`config.mk`:
```
export PLATFORM = asap7
export DESIGN_NAME = param_step_cpu
export DESIGN_NICKNAME = d
export VERILOG_FILES = /design/src/rtl/param_step_cpu.sv
export SDC_FILE = /design/constraint.sdc
export NUM_CORES = 1
export LEC_CHECK = 0
export ABC_AREA = 1
export BUFFER_PORTS_ARGS = -buffer_cell BUFx2_ASAP7_75t_R
export CORE_ASPECT_RATIO = 1.5
export CORE_UTILIZATION = 55
export CORNER = BC
export DETAILED_ROUTE_END_ITERATION = 10
export PLACE_DENSITY = 0.87
export SYNTH_ARGS = -nofsm -noshare
export SYNTH_HDL_FRONTEND = slang
export SYNTH_SLANG_ARGS = --single-unit
```
`constraint.sdc`:
```
# times in ps, capacitances in fF
create_clock -name clock -period 390 [get_ports clock]
set_input_delay 0 -clock clock [delete_from_list [all_inputs] [get_ports clock]]
set_output_delay 0 -clock clock [all_outputs]
set_load 1 [all_outputs]
```
`src/rtl/param_step_cpu.sv`:
```
// Single-step accumulator CPU: A/B registers, Z/C flags, PC and a writable program memory.
// Optional CALL/RET return stack is compiled in when CPU_CALL_STACK_EN is defined.
module param_step_cpu #(
  parameter int DATA_WIDTH  = 4,
  parameter int PC_WIDTH    = 3,
  parameter int STACK_DEPTH = 4
) (
  input  logic                  clock,
  input  logic                  reset,
  input  logic                  step,
  input  logic                  progWe,
  input  logic [PC_WIDTH-1:0]   progAddr,
  input  logic [DATA_WIDTH+4:0] progData,
  output logic [DATA_WIDTH-1:0] aReg,
  output logic [DATA_WIDTH-1:0] bReg,
  output logic                  zf,
  output logic                  cf,
  output logic [PC_WIDTH-1:0]   pc,
  output logic                  halted,
  output logic                  fault,
  output logic                  retired
);
  localparam int IW    = DATA_WIDTH + 5;
  localparam int DEPTH = 1 << PC_WIDTH;

  localparam logic [4:0] OP_HALT = 5'b00001;
  localparam logic [4:0] OP_LDA  = 5'b00010;
  localparam logic [4:0] OP_LDB  = 5'b00011;
  localparam logic [4:0] OP_JMP  = 5'b00100;
  localparam logic [4:0] OP_JZ   = 5'b00101;
  localparam logic [4:0] OP_JNZ  = 5'b00110;
  localparam logic [4:0] OP_JC   = 5'b00111;
  localparam logic [4:0] OP_JNC  = 5'b01000;
`ifdef CPU_CALL_STACK_EN
  localparam logic [4:0] OP_CALL = 5'b01001;
  localparam logic [4:0] OP_RET  = 5'b01010;
`endif

  logic [IW-1:0]         mem_q [DEPTH];
  logic [DATA_WIDTH-1:0] a_q, a_d, b_q, b_d;
  logic                  zf_q, zf_d, cf_q, cf_d;
  logic                  halted_q, halted_d, retired_q, retired_d;
  logic [PC_WIDTH-1:0]   pc_q, pc_d, pc_inc, jmp_tgt;
  logic [IW-1:0]         instr;
  logic [4:0]            op;
  logic [DATA_WIDTH-1:0] arg, alu_x, alu_y;
  logic [DATA_WIDTH:0]   alu_w;
  logic                  exec;

  assign instr   = mem_q[pc_q];
  assign op      = instr[IW-1:DATA_WIDTH];
  assign arg     = instr[DATA_WIDTH-1:0];
  assign exec    = step && !halted_q && !reset;
  assign pc_inc  = pc_q + PC_WIDTH'(1);
  assign jmp_tgt = arg[PC_WIDTH-1:0];

`ifdef CPU_CALL_STACK_EN
  localparam int SPW = $clog2(STACK_DEPTH + 1);
  logic [SPW-1:0]      sp_q, sp_d;
  logic [PC_WIDTH-1:0] stk_q [1 << SPW];
  logic                fault_q, fault_d, push;
  assign fault = fault_q;
`else
  assign fault = 1'b0;
`endif

  // op[3] swaps operands so the B-destination group computes f(B,A)
  always_comb begin
    alu_x = op[3] ? b_q : a_q;
    alu_y = op[3] ? a_q : b_q;
    alu_w = '0;
    case (op[2:0])
      3'd0:    alu_w = {1'b0, alu_x} + {1'b0, alu_y};
      3'd1:    alu_w = {1'b0, alu_x} - {1'b0, alu_y};
      3'd2:    alu_w = {1'b0, alu_x & alu_y};
      3'd3:    alu_w = {1'b0, alu_x | alu_y};
      3'd4:    alu_w = {1'b0, alu_x ^ alu_y};
      3'd5:    alu_w = {1'b0, alu_x} + (DATA_WIDTH+1)'(1);
      3'd6:    alu_w = {1'b0, alu_x} - (DATA_WIDTH+1)'(1);
      default: alu_w = {1'b0, ~alu_x};
    endcase
  end

  always_comb begin
    a_d       = a_q;
    b_d       = b_q;
    zf_d      = zf_q;
    cf_d      = cf_q;
    pc_d      = pc_q;
    halted_d  = halted_q;
    retired_d = exec;
`ifdef CPU_CALL_STACK_EN
    sp_d    = sp_q;
    fault_d = fault_q;
    push    = 1'b0;
`endif
    if (exec) begin
      pc_d = pc_inc;
      if (op[4]) begin
        if (op[3]) b_d = alu_w[DATA_WIDTH-1:0];
        else       a_d = alu_w[DATA_WIDTH-1:0];
        zf_d = (alu_w[DATA_WIDTH-1:0] == '0);
        cf_d = alu_w[DATA_WIDTH];
      end else begin
        case (op)
          OP_HALT: begin
            halted_d = 1'b1;
            pc_d     = pc_q;
          end
          OP_LDA: a_d = arg;
          OP_LDB: b_d = arg;
          OP_JMP: pc_d = jmp_tgt;
          OP_JZ:  if (zf_q)  pc_d = jmp_tgt;
          OP_JNZ: if (!zf_q) pc_d = jmp_tgt;
          OP_JC:  if (cf_q)  pc_d = jmp_tgt;
          OP_JNC: if (!cf_q) pc_d = jmp_tgt;
`ifdef CPU_CALL_STACK_EN
          OP_CALL: begin
            if (sp_q == SPW'(STACK_DEPTH)) begin
              fault_d  = 1'b1;
              halted_d = 1'b1;
              pc_d     = pc_q;
            end else begin
              push = 1'b1;
              sp_d = sp_q + SPW'(1);
              pc_d = jmp_tgt;
            end
          end
          OP_RET: begin
            if (sp_q == '0) begin
              fault_d  = 1'b1;
              halted_d = 1'b1;
              pc_d     = pc_q;
            end else begin
              sp_d = sp_q - SPW'(1);
              pc_d = stk_q[sp_q - SPW'(1)];
            end
          end
`endif
          default: ;
        endcase
      end
    end
  end

  always_ff @(posedge clock) begin
    if (reset) begin
      a_q       <= '0;
      b_q       <= '0;
      zf_q      <= 1'b0;
      cf_q      <= 1'b0;
      pc_q      <= '0;
      halted_q  <= 1'b0;
      retired_q <= 1'b0;
`ifdef CPU_CALL_STACK_EN
      sp_q      <= '0;
      fault_q   <= 1'b0;
`endif
    end else begin
      a_q       <= a_d;
      b_q       <= b_d;
      zf_q      <= zf_d;
      cf_q      <= cf_d;
      pc_q      <= pc_d;
      halted_q  <= halted_d;
      retired_q <= retired_d;
`ifdef CPU_CALL_STACK_EN
      sp_q      <= sp_d;
      fault_q   <= fault_d;
`endif
    end
  end

  // Not reset; the execute path reads the pre-edge word (read-before-write)
  always_ff @(posedge clock) begin
    if (progWe) mem_q[progAddr] <= progData;
  end

`ifdef CPU_CALL_STACK_EN
  always_ff @(posedge clock) begin
    if (push) stk_q[sp_q] <= pc_inc;
  end
`endif

  assign aReg    = a_q;
  assign bReg    = b_q;
  assign zf      = zf_q;
  assign cf      = cf_q;
  assign pc      = pc_q;
  assign halted  = halted_q;
  assign retired = retired_q;
endmodule

```
# After elaboration in Yosys (flattened, before gate mapping)
# Memory sizes are Yosys's and may differ from the RTL's. A register that Yosys moved wholly into a read port is not among the register bits.
# Index checks and enable logic that the tools add are counted.
# word_totals
register_bits	15
ram_bits	72
wordCells	67
memories	1
# op_classes
addsub	5
n_eq_ne	17
muxes	19
bitwise	5
reduce_logical	13
# mem_list
memory	words	width	rd	rd_clocked_by_memory_dff	wr	line_no	source
mem_q	8	9	1	1	1	39	logic [IW-1:0] mem_q [DEPTH];
# op_table
cell	n
$pmux W5 S7	1
$mux W4	8
$mux W3	7
$eq A5 B3 Y1 const B	4
$pmux W3 S6	1
$eq A5 B2 Y1 const B	2
$eq A3 B3 Y1 const B	3
$reduce_and A3 Y1	3
$eq A3 B2 Y1 const B	2
$ne A2 B2 Y1 const B	3
$add A4 B1 Y5 const B	1
$add A4 B4 Y5	1
$eq A5 B1 Y1 const B	1
$eq A5 B4 Y1 const B	1
$sub A4 B1 Y5 const B	1
$sub A4 B4 Y5	1
$and A4 B4 Y4	1
$logic_not A4 Y1	1
$not A4 Y4	1
$or A4 B4 Y4	1
$reduce_and A2 Y1	2
$reduce_bool A2 Y1	2
$xor A4 B4 Y4	1
$add A3 B1 Y3 const B	1
other kinds (6)	9

# Longest topological paths before layout
# Gate-level depths: netlist of run 1.
# logic_depth
word_depth	6
mapped_depth	22
ltp_nobuf	20

# Worst setup path before layout of run 1
# Ideal clock, no wire load.
# synth_timing
kind	reg2reg
start	register (tool-made name)
end	register zf_q (netlist: zf)
setup_ps	15.2
arrival_ps	357.7
required_time_ps	374.8
slack_ps	17.0
stages_incl_launch_ff	21
n_path_buf	3
cell_sequence	DFFHQNx1 > BUFx6f > INVx3 > BUFx12f > NOR2x1 > OAI21x1 > AOI21x1 > NOR2x2 > BUFx2 > AO21x1 > AND2x2 > MAJx2 > AO21x1 > OAI21x1 > FAx1 > AO21x1 > AND3x1 > NAND2x1 > NOR2x1 > NAND3x1 > AOI21x1
# synth_rtl
item	line_no	source
end signal, assigned	162	zf_q <= zf_d;
end, declared	41	logic zf_q, zf_d, cf_q, cf_d;

==> results_tabular.tex, run 1 <==
\begin{tabular}{lr}
\hline
Metric & Value \\
\hline
\multicolumn{2}{l}{\textbf{Status}} \\
\quad Result of the run & finished clean \\
\multicolumn{2}{l}{\textbf{Clock network}} \\
\quad Sink count of the clock tree & 90 \\
\quad Reg clk slew, reported paths & approximately 21 ps \\
\quad TritonCTS clock tree & done \\
\quad Skew-Pair Late Insertion Delay & a little under 50 ps \\
\quad Clock root buffer & BUFx4\_ASAP7\_75t\_R \\
\quad H-tree depth & 3 \\
\quad Number of buffers created by CTS & 9 \\
\quad Maximum count of clock buffers along a single path & 2 \\
\multicolumn{2}{l}{\textbf{Timing}} \\
\quad Worst-case clock skew & around 4.2 ps \\
\quad Tcrit/Tclk final & 0.977 \\
\quad Final worst setup slack & between 8 and 9 ps \\
\quad Final hold violation count & 0 \\
\quad Final worst path period need & 381 ps \\
\quad Final setup violation count & 0 \\
\quad Relative slew margins & 0.562 \\
\quad Max-slew violation count & 0 \\
\quad Pin slew with the least headroom to its limit & 140 ps \\
\quad Highest clock rate & $\sim$2600 MHz \\
\multicolumn{2}{l}{\textbf{Global routing}} \\
\quad Pin count of the biggest net entering global routing & 42 \\
\quad Remaining global-route overflow & 0 \\
\quad Via count of the first global-routing pass & 5044 \\
\quad Global-route wire length before repair & 2.36 mm \\
\quad Total routing resource utilization after global routing & 0.0952 \\
\multicolumn{2}{l}{\textbf{Critical path}} \\
\quad Largest stage delay on the critical path & 53 ps \\
\quad Peak fanout along the critical path & 6 \\
\quad Arrival time of data at the critical path endpoint & around 420 ps \\
\quad CP endpoint kind & flop \\
\quad Type of the setup path with the least slack & flop to flop \\
\quad Crit-path slowest cell & DFFHQNx2\_ASAP7\_75t\_R \\
\quad Worst-path cell chain & BUFx6f > BUFx12f > NOR2x1 > INVx1 > AOI21x1 > OAI21x1 > NAND2x1 > NOR2x2 > NAND2x2 > NAND3x1 > AND2x4 > MAJx2 > AO21x1 > OAI21x1 > FAx1 > AO21x1 > AND3x1 > NAND2x1 > NOR2x1 > NAND3x1 > AOI21x1 \\
\quad Startpoint type of the worst setup path & flop \\
\quad Endpoint required time on the critical path & 430 ps \\
\multicolumn{2}{l}{\textbf{Synth}} \\
\quad Seq/Total Area, Yosys & 0.349 \\
\quad Syn Inst Count & roughly 630 \\
\quad Syn nets & roughly 640 \\
\quad Most instantiated flip-flop cell in the synthesis netlist & DFFHQNx1\_ASAP7\_75t\_R \\
\quad Syn. warnings & 1 \\
\quad Avg Inst Size Synth & 0.120 µm² \\
\quad Number of different library cells in the post-synthesis netlist & 35 \\
\quad Fraction of synthesis flops using an asynchronous set or reset pin & 0 \\
\quad Count of state elements after synthesis & 90 \\
\quad Area of the mapped netlist & between 70 and 80 µm² \\
\multicolumn{2}{l}{\textbf{Placed design}} \\
\quad Number of placed instances with taps included & approximately 730 \\
\quad Setup slack at placement & -3.00 ps \\
\quad \# port buffers & 30 \\
\quad Post-detailed-placement half-perimeter wirelength & 1.04 mm \\
\quad Placer's final routability congestion estimate & around 0.57 \\
\quad Dpl cell area & between 70 and 80 µm² \\
\multicolumn{2}{l}{\textbf{Power and ir drop}} \\
\quad Lkg Pwr & about 50 nW \\
\quad Power per cell area & just under 20000 mW/mm² \\
\quad Worst-case vdd ir drop & about 0.0066 V \\
\multicolumn{2}{l}{\textbf{Cells and area}} \\
\quad Most common cell after layout, fill and taps aside & AO21x1\_ASAP7\_75t\_R \\
\quad Fillers & 662 \\
\quad Post-layout utilization of the core & 0.638 \\
\quad Highest-count cells in the layout ignoring fill and taps & AO21x1\_ASAP7\_75t\_R, NOR2x1\_ASAP7\_75t\_R, DFFHQNx1\_ASAP7\_75t\_R \\
\quad P\&R area growth vs syn & 13.0\% \\
\quad Final instance area & 85.1 µm² \\
\quad Final cell count without fillers & $\sim$810 \\
\quad Ratio of cells with drive above 1 in the final layout & 0.245 \\
\quad Fin nets & 715 \\
\quad Total inserted antenna cells & 0 \\
\multicolumn{2}{l}{\textbf{Route}} \\
\quad WL per Instance & 1.85 µm \\
\quad Detail Route Antenna Nets & 0 \\
\quad Final Routed Wirelength & approximately 1.5 mm \\
\quad Highest Signal Layer & M5 \\
\quad Detailed router's first-iteration violation count & roughly 120 \\
\quad Detailed-route via count & 5499 \\
\quad M2 WL & $\sim$470 µm \\
\quad Remaining routing DRC violations & 0 \\
\quad Routed wl M4 & between 100 and 150 µm \\
\quad Detailed-router iteration count before antenna repair & 3 \\
\quad Vias/cell & about 7 \\
\quad Total M3 wirelength after detailed routing & between 800 and 900 µm \\
\multicolumn{2}{l}{\textbf{Floorplan}} \\
\quad Die area & between 150 and 200 µm² \\
\quad Initial Util & 0.564 \\
\quad Core Footprint & between 100 and 150 µm² \\
\quad Site row count & 52 \\
\quad I/O pin count & 32 \\
\quad Height of the die & 16.3 µm \\
\quad Die Span X & between 10 and 15 µm \\
\multicolumn{2}{l}{\textbf{Job}} \\
\quad Count of maximum capacitance violations & 0 \\
\multicolumn{2}{l}{\textbf{Min path}} \\
\quad Path category of the worst min-delay check & input port to flop \\
\hline
\end{tabular}
[path summary, 6_finish.rpt]
kind / slack [ps] / start / cells after the start / endpoint
worst max-delay path: 9 / flop / 21 / zf$_SDFFE_PP0P_
worst min register to register: 45 / mem_q[7][3]$_DFFE_PP_ / 2 / mem_q[7][3]$_DFFE_PP_
worst max register to register: 9 / flop / 21 / zf$_SDFFE_PP0P_
worst min-delay path: 3 / reset / 5 / bReg[2]$_SDFFE_PP0P_
[cells in the mapped netlist (all sizes together) (2+ instances only)]
cell,instances,area [µm²]
AOI22,2,0.292
AND2,16,1.46
XOR2,5,0.831
OA21,16,1.63
OR4,2,0.204
NAND3,4,0.642
AOI211,4,0.700
OAI22,2,0.292
FA,2,0.408
AO32,2,0.233
INV,58,2.64
AOI221,2,0.408
AO21,137,12.0
NOR2,101,9.07
AOI21,37,4.32
OA211,3,0.350
OAI21,30,3.50
NAND2,57,5.10
AND3,13,1.14
DFFHQN,90,26.2
BUF,38,3.40
[per-stage QoR]
| stage | hold slack (ps) | TNS (ps) | total power (W) |
|---|---|---|---|
| 6_report | 3.17 | 0 | 0.00163 |
| 5_1_grt | 3.18 | -2.55 | 0.00168 |
| 4_1_cts | 2.22 | 0 | 0.00158 |
| 3_5_place_dp | 18.8 | -3.00 | 0.00135 |
| 3_3_place_gp | 18.6 | 0 | 0.00134 |
| 2_1_floorplan | 3.58 | 0 | 0.00127 |
[cell families (layout without fill, tap and decap cells)]
kind of cell	count (synthesis)	after routing	share of synthesized area
DFF	90	90	0.349
buffers and inverters	96	172	0.0802
AOI/OAI and AO/OA	235	235	0.315
adders and majority gates	3	3	0.00717
other	1	1	0.000581
xor gates and xnor gates	5	5	0.0110
and+or+nand+nor	195	195	0.237
[layout make-up]
cell class | count | area (µm²) | area share
Inverter | 58 | 2.70 | 0.0317
Timing Repair Buffer | 98 | 7.95 | 0.0934
Timing Repair inverter | 1 | 0.0875 | 0.00103
Tap cell | 104 | 3.03 | 0.0356
Clock buffer | 12 | 1.55 | 0.0182
Multi-Input combinational cell | 438 | 43.2 | 0.508
Tie cell | 1 | 0.0437 | 0.000514
Clock inverter | 3 | 0.248 | 0.00291
Sequential cell | 90 | 26.3 | 0.309
[power by group]
part / total [W] / switching, W / internal, W
sequential: 0.000527 / 0.0000667 / 0.000460
combinational: 0.000886 / 0.000480 / 0.000406
clock: 0.000222 / 0.000119 / 0.000103
total: 0.00163 / 0.000665 / 0.000969
[per-layer routing]
layer  track usage  vias to the layer above
M2           0.180                     2996
M6               0                        0
M5          0.0267                        0
M7               0                        -
M1               -                     2195
M4          0.0183                       32
M3           0.230                      276
[timing repair]
| item | 4_1_cts | 5_1_grt |
|---|---|---|
| hold buffers | 42 | 0 |
| setup buffers | 0 | 12 |
| setup endpoints to repair | 1 | 3 |
| pin swaps | 0 | 6 |
| gates cloned | 0 | 4 |
| gates resized for setup | 2 | 15 |
| endpoints found under the hold margin | 88 | 0 |
[critical path: cells and delay by family (launching register included)]
family / cells / cell delay, ps
adder cells (fa/ha/maj): 2 / 61
AND/OR/NAND/NOR: 10 / 142
AO/OA/AOI/OAI: 6 / 71
buffers and inverters: 3 / 41
flip-flops: 1 / 53
[sequential cells by signal, indices dropped and copies added (netlist names), named ones only]
name	count
mem_q	72
retired	1
halted	1
cf	1
pc	3
zf	1
aReg	4
bReg	4
(Power assumes the default switching activity.)
==> run 2, diff against run 1 <==
--- a/config.mk
+++ b/config.mk
@@ -7,7 +7,7 @@
 export LEC_CHECK = 0
 export ABC_AREA = 1
 export BUFFER_PORTS_ARGS = -buffer_cell BUFx2_ASAP7_75t_R
-export CORE_ASPECT_RATIO = 1.5
+export CORE_ASPECT_RATIO = 1.4
 export CORE_UTILIZATION = 55
 export CORNER = BC
 export DETAILED_ROUTE_END_ITERATION = 10
==> run 2 against run 1 <==
Global-route usage about the same. Clock skew down 1.7 ps. Clock-buffer cell count up 3. Non-clock buffer count down 7. Utilization down 0.23 points. Sequential power about the same. Routed wire length down 6.0%. Critical path depth down 1. Critical endpoint unchanged.
==> results_tabular.tex, run 2 (synthesis results as in run 1) <==
\begin{tabular}{lr}
\hline
Metric & Value \\
\hline
\multicolumn{2}{l}{\textbf{Power and ir drop}} \\
\quad Worst-case vdd ir drop & about 0.007 V \\
\quad Total power after layout & about 0.0016 W \\
\quad Int Power & between 0.0009 and 0.001 W \\
\quad Lkg Pwr & 49.1 nW \\
\quad Switching power as a share of total power & 0.397 \\
\quad Total net switching power & between 0.0006 and 0.0007 W \\
\quad Share of power burned in the clock network & 0.160 \\
\quad Power share of the sequential group & 0.320 \\
\quad Power per cell area & slightly below 20000 mW/mm² \\
\quad Combinational cell fraction of total power & 0.520 \\
\multicolumn{2}{l}{\textbf{Timing}} \\
\quad Pin slew with the least headroom to its limit & roughly 130 ps \\
\quad Worst-case clock skew & approximately 2.5 ps \\
\quad Final hold violation count & 0 \\
\quad Tcrit/Tclk final & 0.965 \\
\quad Total Neg Setup Slack & 0 ps \\
\quad Highest clock rate & approximately 2700 MHz \\
\quad Unrepaired setup endpoints after global routing & false \\
\quad Relative slew margins & 0.582 \\
\quad Max-slew violation count & 0 \\
\quad Final worst path period need & $\sim$380 ps \\
\quad Final setup violation count & 0 \\
\multicolumn{2}{l}{\textbf{Critical path}} \\
\quad Most frequent cell on the critical path & NAND2x1\_ASAP7\_75t\_R \\
\quad Crit Reg-Reg Endpoint & zf\$\_SDFFE\_PP0P\_ \\
\quad Startpoint type of the worst setup path & flop \\
\quad Worst-path cell chain & BUFx10 > NOR2x1 > INVx1 > AOI21x1 > OAI21x1 > NAND2x1 > NOR2x2 > NAND2x1 > NAND3x1 > AND2x2 > MAJx2 > AO21x1 > OAI21x1 > FAx1 > AO21x1 > AND3x1 > NAND2x1 > NOR2x1 > NAND3x1 > AOI21x1 \\
\quad CP endpoint kind & flop \\
\quad Peak fanout along the critical path & 21 \\
\quad Reg2reg setup slack & between 10 and 15 ps \\
\quad Critical path capture point & zf\$\_SDFFE\_PP0P\_ \\
\quad Arrival time of data at the critical path endpoint & 418 ps \\
\quad Type of the setup path with the least slack & flop to flop \\
\quad Crit-path slowest cell & DFFHQNx2\_ASAP7\_75t\_R \\
\quad Largest stage delay on the critical path & 48 ps \\
\quad Endpoint required time on the critical path & roughly 430 ps \\
\quad Register-to-Register Path Depth & 20 \\
\multicolumn{2}{l}{\textbf{Cells and area}} \\
\quad Fin nets & 708 \\
\quad Reg with most FFs & mem\_q \\
\quad Total inserted antenna cells & 0 \\
\quad Highest-count cells in the layout ignoring fill and taps & AO21x1\_ASAP7\_75t\_R, NOR2x1\_ASAP7\_75t\_R, DFFHQNx1\_ASAP7\_75t\_R \\
\quad Most common cell after layout, fill and taps aside & AO21x1\_ASAP7\_75t\_R \\
\quad Max reg flops & about 70 \\
\quad Ratio of cells with drive above 1 in the final layout & 0.230 \\
\quad P\&R area growth vs syn & 12.0\% \\
\multicolumn{2}{l}{\textbf{Clock network}} \\
\quad Skew-Pair Late Insertion Delay & 48 ps \\
\quad Sink count of the clock tree & 90 \\
\quad H-tree depth & 3 \\
\quad Reg clk slew, reported paths & just over 20 ps \\
\quad Clock root buffer & BUFx4\_ASAP7\_75t\_R \\
\quad Number of buffers created by CTS & 9 \\
\quad TritonCTS clock tree & done \\
\quad Maximum count of clock buffers along a single path & 2 \\
\multicolumn{2}{l}{\textbf{Job}} \\
\quad Count of maximum capacitance violations & 0 \\
\multicolumn{2}{l}{\textbf{Min path}} \\
\quad Path category of the worst min-delay check & input port to flop \\
\multicolumn{2}{l}{\textbf{Placed design}} \\
\quad \# port buffers & 30 \\
\quad Post-detailed-placement half-perimeter wirelength & approximately 1.0 mm \\
\quad Placer's final routability congestion estimate & roughly 0.58 \\
\multicolumn{2}{l}{\textbf{Global routing}} \\
\quad Global-route wire length before repair & 2.31 mm \\
\quad Pin count of the biggest net entering global routing & 42 \\
\quad Via count of the first global-routing pass & between 5000 and 6000 \\
\quad Remaining global-route overflow & 0 \\
\quad Total routing resource utilization after global routing & 0.0947 \\
\multicolumn{2}{l}{\textbf{Floorplan}} \\
\quad I/O pin count & 32 \\
\quad Core Footprint & roughly 130 µm² \\
\quad Die Span X & 11.9 µm \\
\quad Die area & roughly 190 µm² \\
\quad Height of the die & roughly 16 µm \\
\quad Site row count & 50 \\
\quad Initial Util & 0.567 \\
\multicolumn{2}{l}{\textbf{Status}} \\
\quad Result of the run & finished clean \\
\multicolumn{2}{l}{\textbf{Route}} \\
\quad WL per Instance & between 1.5 and 2 µm \\
\quad Final Routed Wirelength & approximately 1.4 mm \\
\quad Detailed-route via count & between 5000 and 6000 \\
\quad Detailed-router iteration count before antenna repair & 3 \\
\quad Detailed router's first-iteration violation count & 71 \\
\quad Detail Route Antenna Nets & 0 \\
\quad Vias/cell & 6.80 \\
\quad Remaining routing DRC violations & 0 \\
\hline
\end{tabular}
-- run 2: changes by cell type in the layout (fill, tap and decap cells not counted), sizes merged --
cell | previous run | this run
INV | 62 | 60
BUF | 110 | 106
-- run 2: worst max-delay path: cells and delay by family (launching register included) --
kind | cells | cell delay (ps)
DFF | 1 | 48
buffers and inverters | 2 | 34
AOI/OAI and AO/OA | 6 | 69
adders and majority gates | 2 | 60
and+or+nand+nor | 10 | 151
-- run 2: final cells by class --
| type | instances | area [µm²] |
|---|---|---|
| Clock buffer | 15 | 2.13 |
| Clock inverter | 1 | 0.117 |
| Fill cell | 648 | 48.4 |
| Inverter | 58 | 2.65 |
| Multi-Input combinational cell | 438 | 43.0 |
| Sequential cell | 90 | 26.3 |
| Tap cell | 100 | 2.92 |
| Tie cell | 1 | 0.0437 |
| Timing Repair Buffer | 91 | 7.16 |
| Timing Repair inverter | 1 | 0.0583 |
-- run 2: what timing repair did --
action,CTS,global route
endpoints found under the hold margin,90,0
setup buffers,0,6
endpoints found under the setup margin,0,3
hold buffers,42,0
gates resized for setup,0,4
-- run 2: layer usage --
layer	share of wire	vias up	track usage	wire, µm
M3	0.57	233	0.221	794
M5	0.024	0	0.0245	34
M6	0	0	0	0
M2	0.34	2960	0.188	469
M1	-	2181	-	-
M7	0	-	0	0
M4	0.071	29	0.0200	100
-- run 2: power groups by stage --
stage	Sequential, W	Combinational [W]	Clock, W
2_1_floorplan	0.000526	0.000745	0
3_3_place_gp	0.000537	0.000802	0
3_5_place_dp	0.000538	0.000815	0
4_1_cts	0.000525	0.000832	0.000263
5_1_grt	0.000529	0.000887	0.000271
6_report	0.000525	0.000853	0.000262
-- run 2: metrics by stage --
step / area, µm² / hold slack (ps) / utilization / worst slack [ps] / instances
final: 84.3 / 3.98 / 0.635 / 13.5 / 795
after global routing: 84.3 / 2.32 / 0.635 / 0.661 / 795
after CTS: 83.5 / 2.48 / 0.629 / 5.16 / 787
after detailed placement: 78.1 / 19.2 / 0.589 / 3.84 / 729
after global placement: 78.1 / 18.6 / 0.589 / 7.48 / 729
after floorplan: 75.3 / 3.58 / - / 17.0 / 625
-- run 2: worst min path at each step --
stage	depth (start not counted)	end	start
after floorplan	1	mem_q[0][7]$_DFFE_PP_	progData[7]
after global placement	2	retired$_SDFF_PP0_	step
after detailed placement	2	retired$_SDFF_PP0_	step
after CTS	5	aReg[1]$_SDFFE_PP0P_	reset
after global routing	5	retired$_SDFF_PP0_	step
final	5	aReg[1]$_SDFFE_PP0P_	reset
==> run 3, diff against run 2 <==
--- a/config.mk
+++ b/config.mk
@@ -7,7 +7,7 @@
 export LEC_CHECK = 0
 export ABC_AREA = 1
 export BUFFER_PORTS_ARGS = -buffer_cell BUFx2_ASAP7_75t_R
-export CORE_ASPECT_RATIO = 1.4
+export CORE_ASPECT_RATIO = 0.8
 export CORE_UTILIZATION = 55
 export CORNER = BC
 export DETAILED_ROUTE_END_ITERATION = 10
==> run 3 against run 2 <==
Sequential share of layout area shrank 0.46 points. Total power grew 2.0%. Utilization grew 0.54 points. Clock skew up 0.76 ps. Die area fell by 0.20%. Flip-flop and latch count unchanged. Combinational power up 7.6%.
==> results_tabular.tex, run 3 (synthesis results as in run 1) <==
\begin{tabular}{lr}
\hline
Metric & Value \\
\hline
\multicolumn{2}{l}{\textbf{Timing}} \\
\quad Final hold violation count & 0 \\
\quad Tcrit/Tclk final & 0.975 \\
\quad Worst-case clock skew & 3.24 ps \\
\quad Max-slew violation count & 0 \\
\quad Pin slew with the least headroom to its limit & $\sim$130 ps \\
\quad Final setup violation count & 0 \\
\quad Hold slack & about 1.5 ps \\
\quad Highest clock rate & 2630 MHz \\
\quad Relative slew margins & 0.583 \\
\quad Final worst path period need & approximately 380 ps \\
\multicolumn{2}{l}{\textbf{Critical path}} \\
\quad CP endpoint kind & flop \\
\quad Number of stages on the worst setup path & 20 \\
\quad Register-to-Register Path Depth & 20 \\
\quad Worst-path cell chain & BUFx6f > INVx8 > NOR2x2 > OAI21x1 > AOI21x1 > BUFx6f > OAI21x1 > NAND2x2 > OA21x2 > AO21x2 > MAJx2 > AO21x1 > OAI21x1 > FAx1 > AO21x1 > AND3x1 > NAND2x1 > NOR2x1 > NAND3x1 > AOI21x1 \\
\quad Endpoint required time on the critical path & 430 ps \\
\quad Critical path capture point & zf\$\_SDFFE\_PP0P\_ \\
\quad Type of the setup path with the least slack & flop to flop \\
\quad Startpoint type of the worst setup path & flop \\
\quad Arrival time of data at the critical path endpoint & between 400 and 500 ps \\
\quad Sum of buffers and inverters on the critical path & 3 \\
\quad Crit-path leading delay family & compound AO/OA/AOI/OAI gates \\
\quad Crit-path slowest cell & DFFHQNx2\_ASAP7\_75t\_R \\
\quad Crit Reg-Reg Endpoint & zf\$\_SDFFE\_PP0P\_ \\
\quad Reg2reg setup slack & slightly below 10 ps \\
\quad Largest stage delay on the critical path & about 57 ps \\
\quad Most frequent cell on the critical path & OAI21x1\_ASAP7\_75t\_R \\
\quad Peak fanout along the critical path & 6 \\
\multicolumn{2}{l}{\textbf{Route}} \\
\quad Final Routed Wirelength & approximately 1.5 mm \\
\quad Detailed-route via count & $\sim$5600 \\
\quad Vias/cell & $\sim$7.1 \\
\quad M2 WL & approximately 560 µm \\
\quad Routed wl M4 & 178 µm \\
\quad Detail Route Antenna Nets & 0 \\
\quad Detailed router's first-iteration violation count & around 130 \\
\quad Total M3 wirelength after detailed routing & roughly 770 µm \\
\quad Detailed-router iteration count before antenna repair & 4 \\
\quad Remaining routing DRC violations & 0 \\
\quad WL per Instance & 1.97 µm \\
\multicolumn{2}{l}{\textbf{Cells and area}} \\
\quad Sequential cell area & 26.3 µm² \\
\quad Area of combinational cells with multiple inputs & between 40 and 50 µm² \\
\quad Fin nets & around 720 \\
\quad Reg with most FFs & mem\_q \\
\quad Highest-count cells in the layout ignoring fill and taps & AO21x1\_ASAP7\_75t\_R, NOR2x1\_ASAP7\_75t\_R, DFFHQNx1\_ASAP7\_75t\_R \\
\quad P\&R area growth vs syn & 13.6\% \\
\quad Max reg flops & just over 70 \\
\quad Ratio of cells with drive above 1 in the final layout & 0.253 \\
\quad Most common cell after layout, fill and taps aside & AO21x1\_ASAP7\_75t\_R \\
\quad Total inserted antenna cells & 0 \\
\quad Fillers & roughly 610 \\
\quad Post-layout utilization of the core & 0.641 \\
\multicolumn{2}{l}{\textbf{Floorplan}} \\
\quad Site row count & 38 \\
\quad Die area & 188 µm² \\
\quad Height of the die & approximately 12 µm \\
\quad Die Span X & around 15 µm \\
\quad Core Footprint & between 100 and 150 µm² \\
\quad I/O pin count & 32 \\
\quad Initial Util & 0.564 \\
\multicolumn{2}{l}{\textbf{Clock network}} \\
\quad H-tree depth & 3 \\
\quad Clock root buffer & BUFx4\_ASAP7\_75t\_R \\
\quad Maximum count of clock buffers along a single path & 2 \\
\quad Sink count of the clock tree & 90 \\
\quad Skew-Pair Late Insertion Delay & $\sim$50 ps \\
\quad Reg clk slew, reported paths & about 21 ps \\
\quad TritonCTS clock tree & done \\
\quad Number of buffers created by CTS & 9 \\
\multicolumn{2}{l}{\textbf{Min path}} \\
\quad Hold wc startpoint & reset \\
\quad Path category of the worst min-delay check & input port to flop \\
\quad Hold Crit Depth & 5 \\
\multicolumn{2}{l}{\textbf{Global routing}} \\
\quad Remaining global-route overflow & 0 \\
\quad Pin count of the biggest net entering global routing & 22 \\
\quad Via count of the first global-routing pass & between 5000 and 6000 \\
\quad Total routing resource utilization after global routing & 0.0997 \\
\quad Global-route wire length before repair & 2.41 mm \\
\multicolumn{2}{l}{\textbf{Job}} \\
\quad Count of maximum capacitance violations & 0 \\
\multicolumn{2}{l}{\textbf{Power and ir drop}} \\
\quad Worst-case vdd ir drop & 0.00685 V \\
\quad Power per cell area & 19500 mW/mm² \\
\quad Lkg Pwr & 51.0 nW \\
\multicolumn{2}{l}{\textbf{Placed design}} \\
\quad Placer's final routability congestion estimate & 0.561 \\
\quad Post-detailed-placement half-perimeter wirelength & slightly above 1 mm \\
\quad \# port buffers & 30 \\
\multicolumn{2}{l}{\textbf{Status}} \\
\quad Result of the run & finished clean \\
\hline
\end{tabular}
-- run 3: cell count changes in the layout (fill, tap and decap cells not counted), moves of 2 or more --
cell,change
NOR2x2_ASAP7_75t_R,+3
BUFx3_ASAP7_75t_R,+7
INVx3_ASAP7_75t_R,+2
NAND2x1_ASAP7_75t_R,-3
NAND2x2_ASAP7_75t_R,+3
NOR2x1_ASAP7_75t_R,-2
BUFx12f_ASAP7_75t_R,+2
BUFx6f_ASAP7_75t_R,+3
-- run 3: through the flow --
stage | setup WS [ps] | instance area (µm²) | setup TNS [ps] | cells | power (W)
floorplan | 17.0 | 75.3 | 0 | 625 | 0.00127
global placement | 7.68 | 77.5 | 0 | 705 | 0.00134
detailed placement | -0.683 | 77.5 | -0.683 | 705 | 0.00136
CTS | 7.82 | 83.1 | 0 | 766 | 0.00160
global route | -0.792 | 85.5 | -0.792 | 784 | 0.00172
finish | 9.94 | 85.5 | 0 | 784 | 0.00167
-- run 3: tightest hold or removal path, cell delays in order --
cell and delay (ps):
BUFx2_ASAP7_75t_R 10, BUFx2_ASAP7_75t_R 11, BUFx2_ASAP7_75t_R 23, AO21x1_ASAP7_75t_R 15, AOI21x1_ASAP7_75t_R 6
-- run 3: area by class of cell --
class,instances,area share
clock buffers,13,0.0189
inverters,58,0.0317
repair buffers,103,0.101
tie cells,1,0.000511
flip-flops and latches,90,0.307
repair inverters,2,0.00187
well taps,76,0.0259
multi-input cells,439,0.508
clock inverters,2,0.00494
-- run 3: layer usage --
metal / part of all wire / vias to the layer above / track usage
M1: - / 2209 / -
M2: 0.36 / 2941 / 0.224
M3: 0.50 / 365 / 0.207
M4: 0.12 / 47 / 0.0325
M5: 0.028 / 2 / 0.0201
M6: 0 / 0 / 0
M7: 0 / - / 0
-- run 3: timing repair --
item,in CTS,in global routing
hold buffers,42,0
gates resized for setup,4,17
gates cloned,2,3
pin swaps,0,14
setup buffers,2,15
endpoints found under the setup margin,1,3
hold endpoints to repair,88,0
-- run 3: power breakdown --
part	total, W	internal, W	switching [W]
combinational	0.000918	0.000424	0.000494
clock	0.000228	0.000106	0.000122
sequential	0.000526	0.000460	0.0000659
-- run 3: worst min path at each step --
stage | slack, ps | end
finish | 2 | aReg[2]$_SDFFE_PP0P_
global route | 0.7 | pc[0]$_SDFFE_PP0P_
CTS | 0.4 | pc[0]$_SDFFE_PP0P_
detailed placement | 19 | retired$_SDFF_PP0_
global placement | 19 | retired$_SDFF_PP0_
floorplan | 4 | mem_q[0][7]$_DFFE_PP_
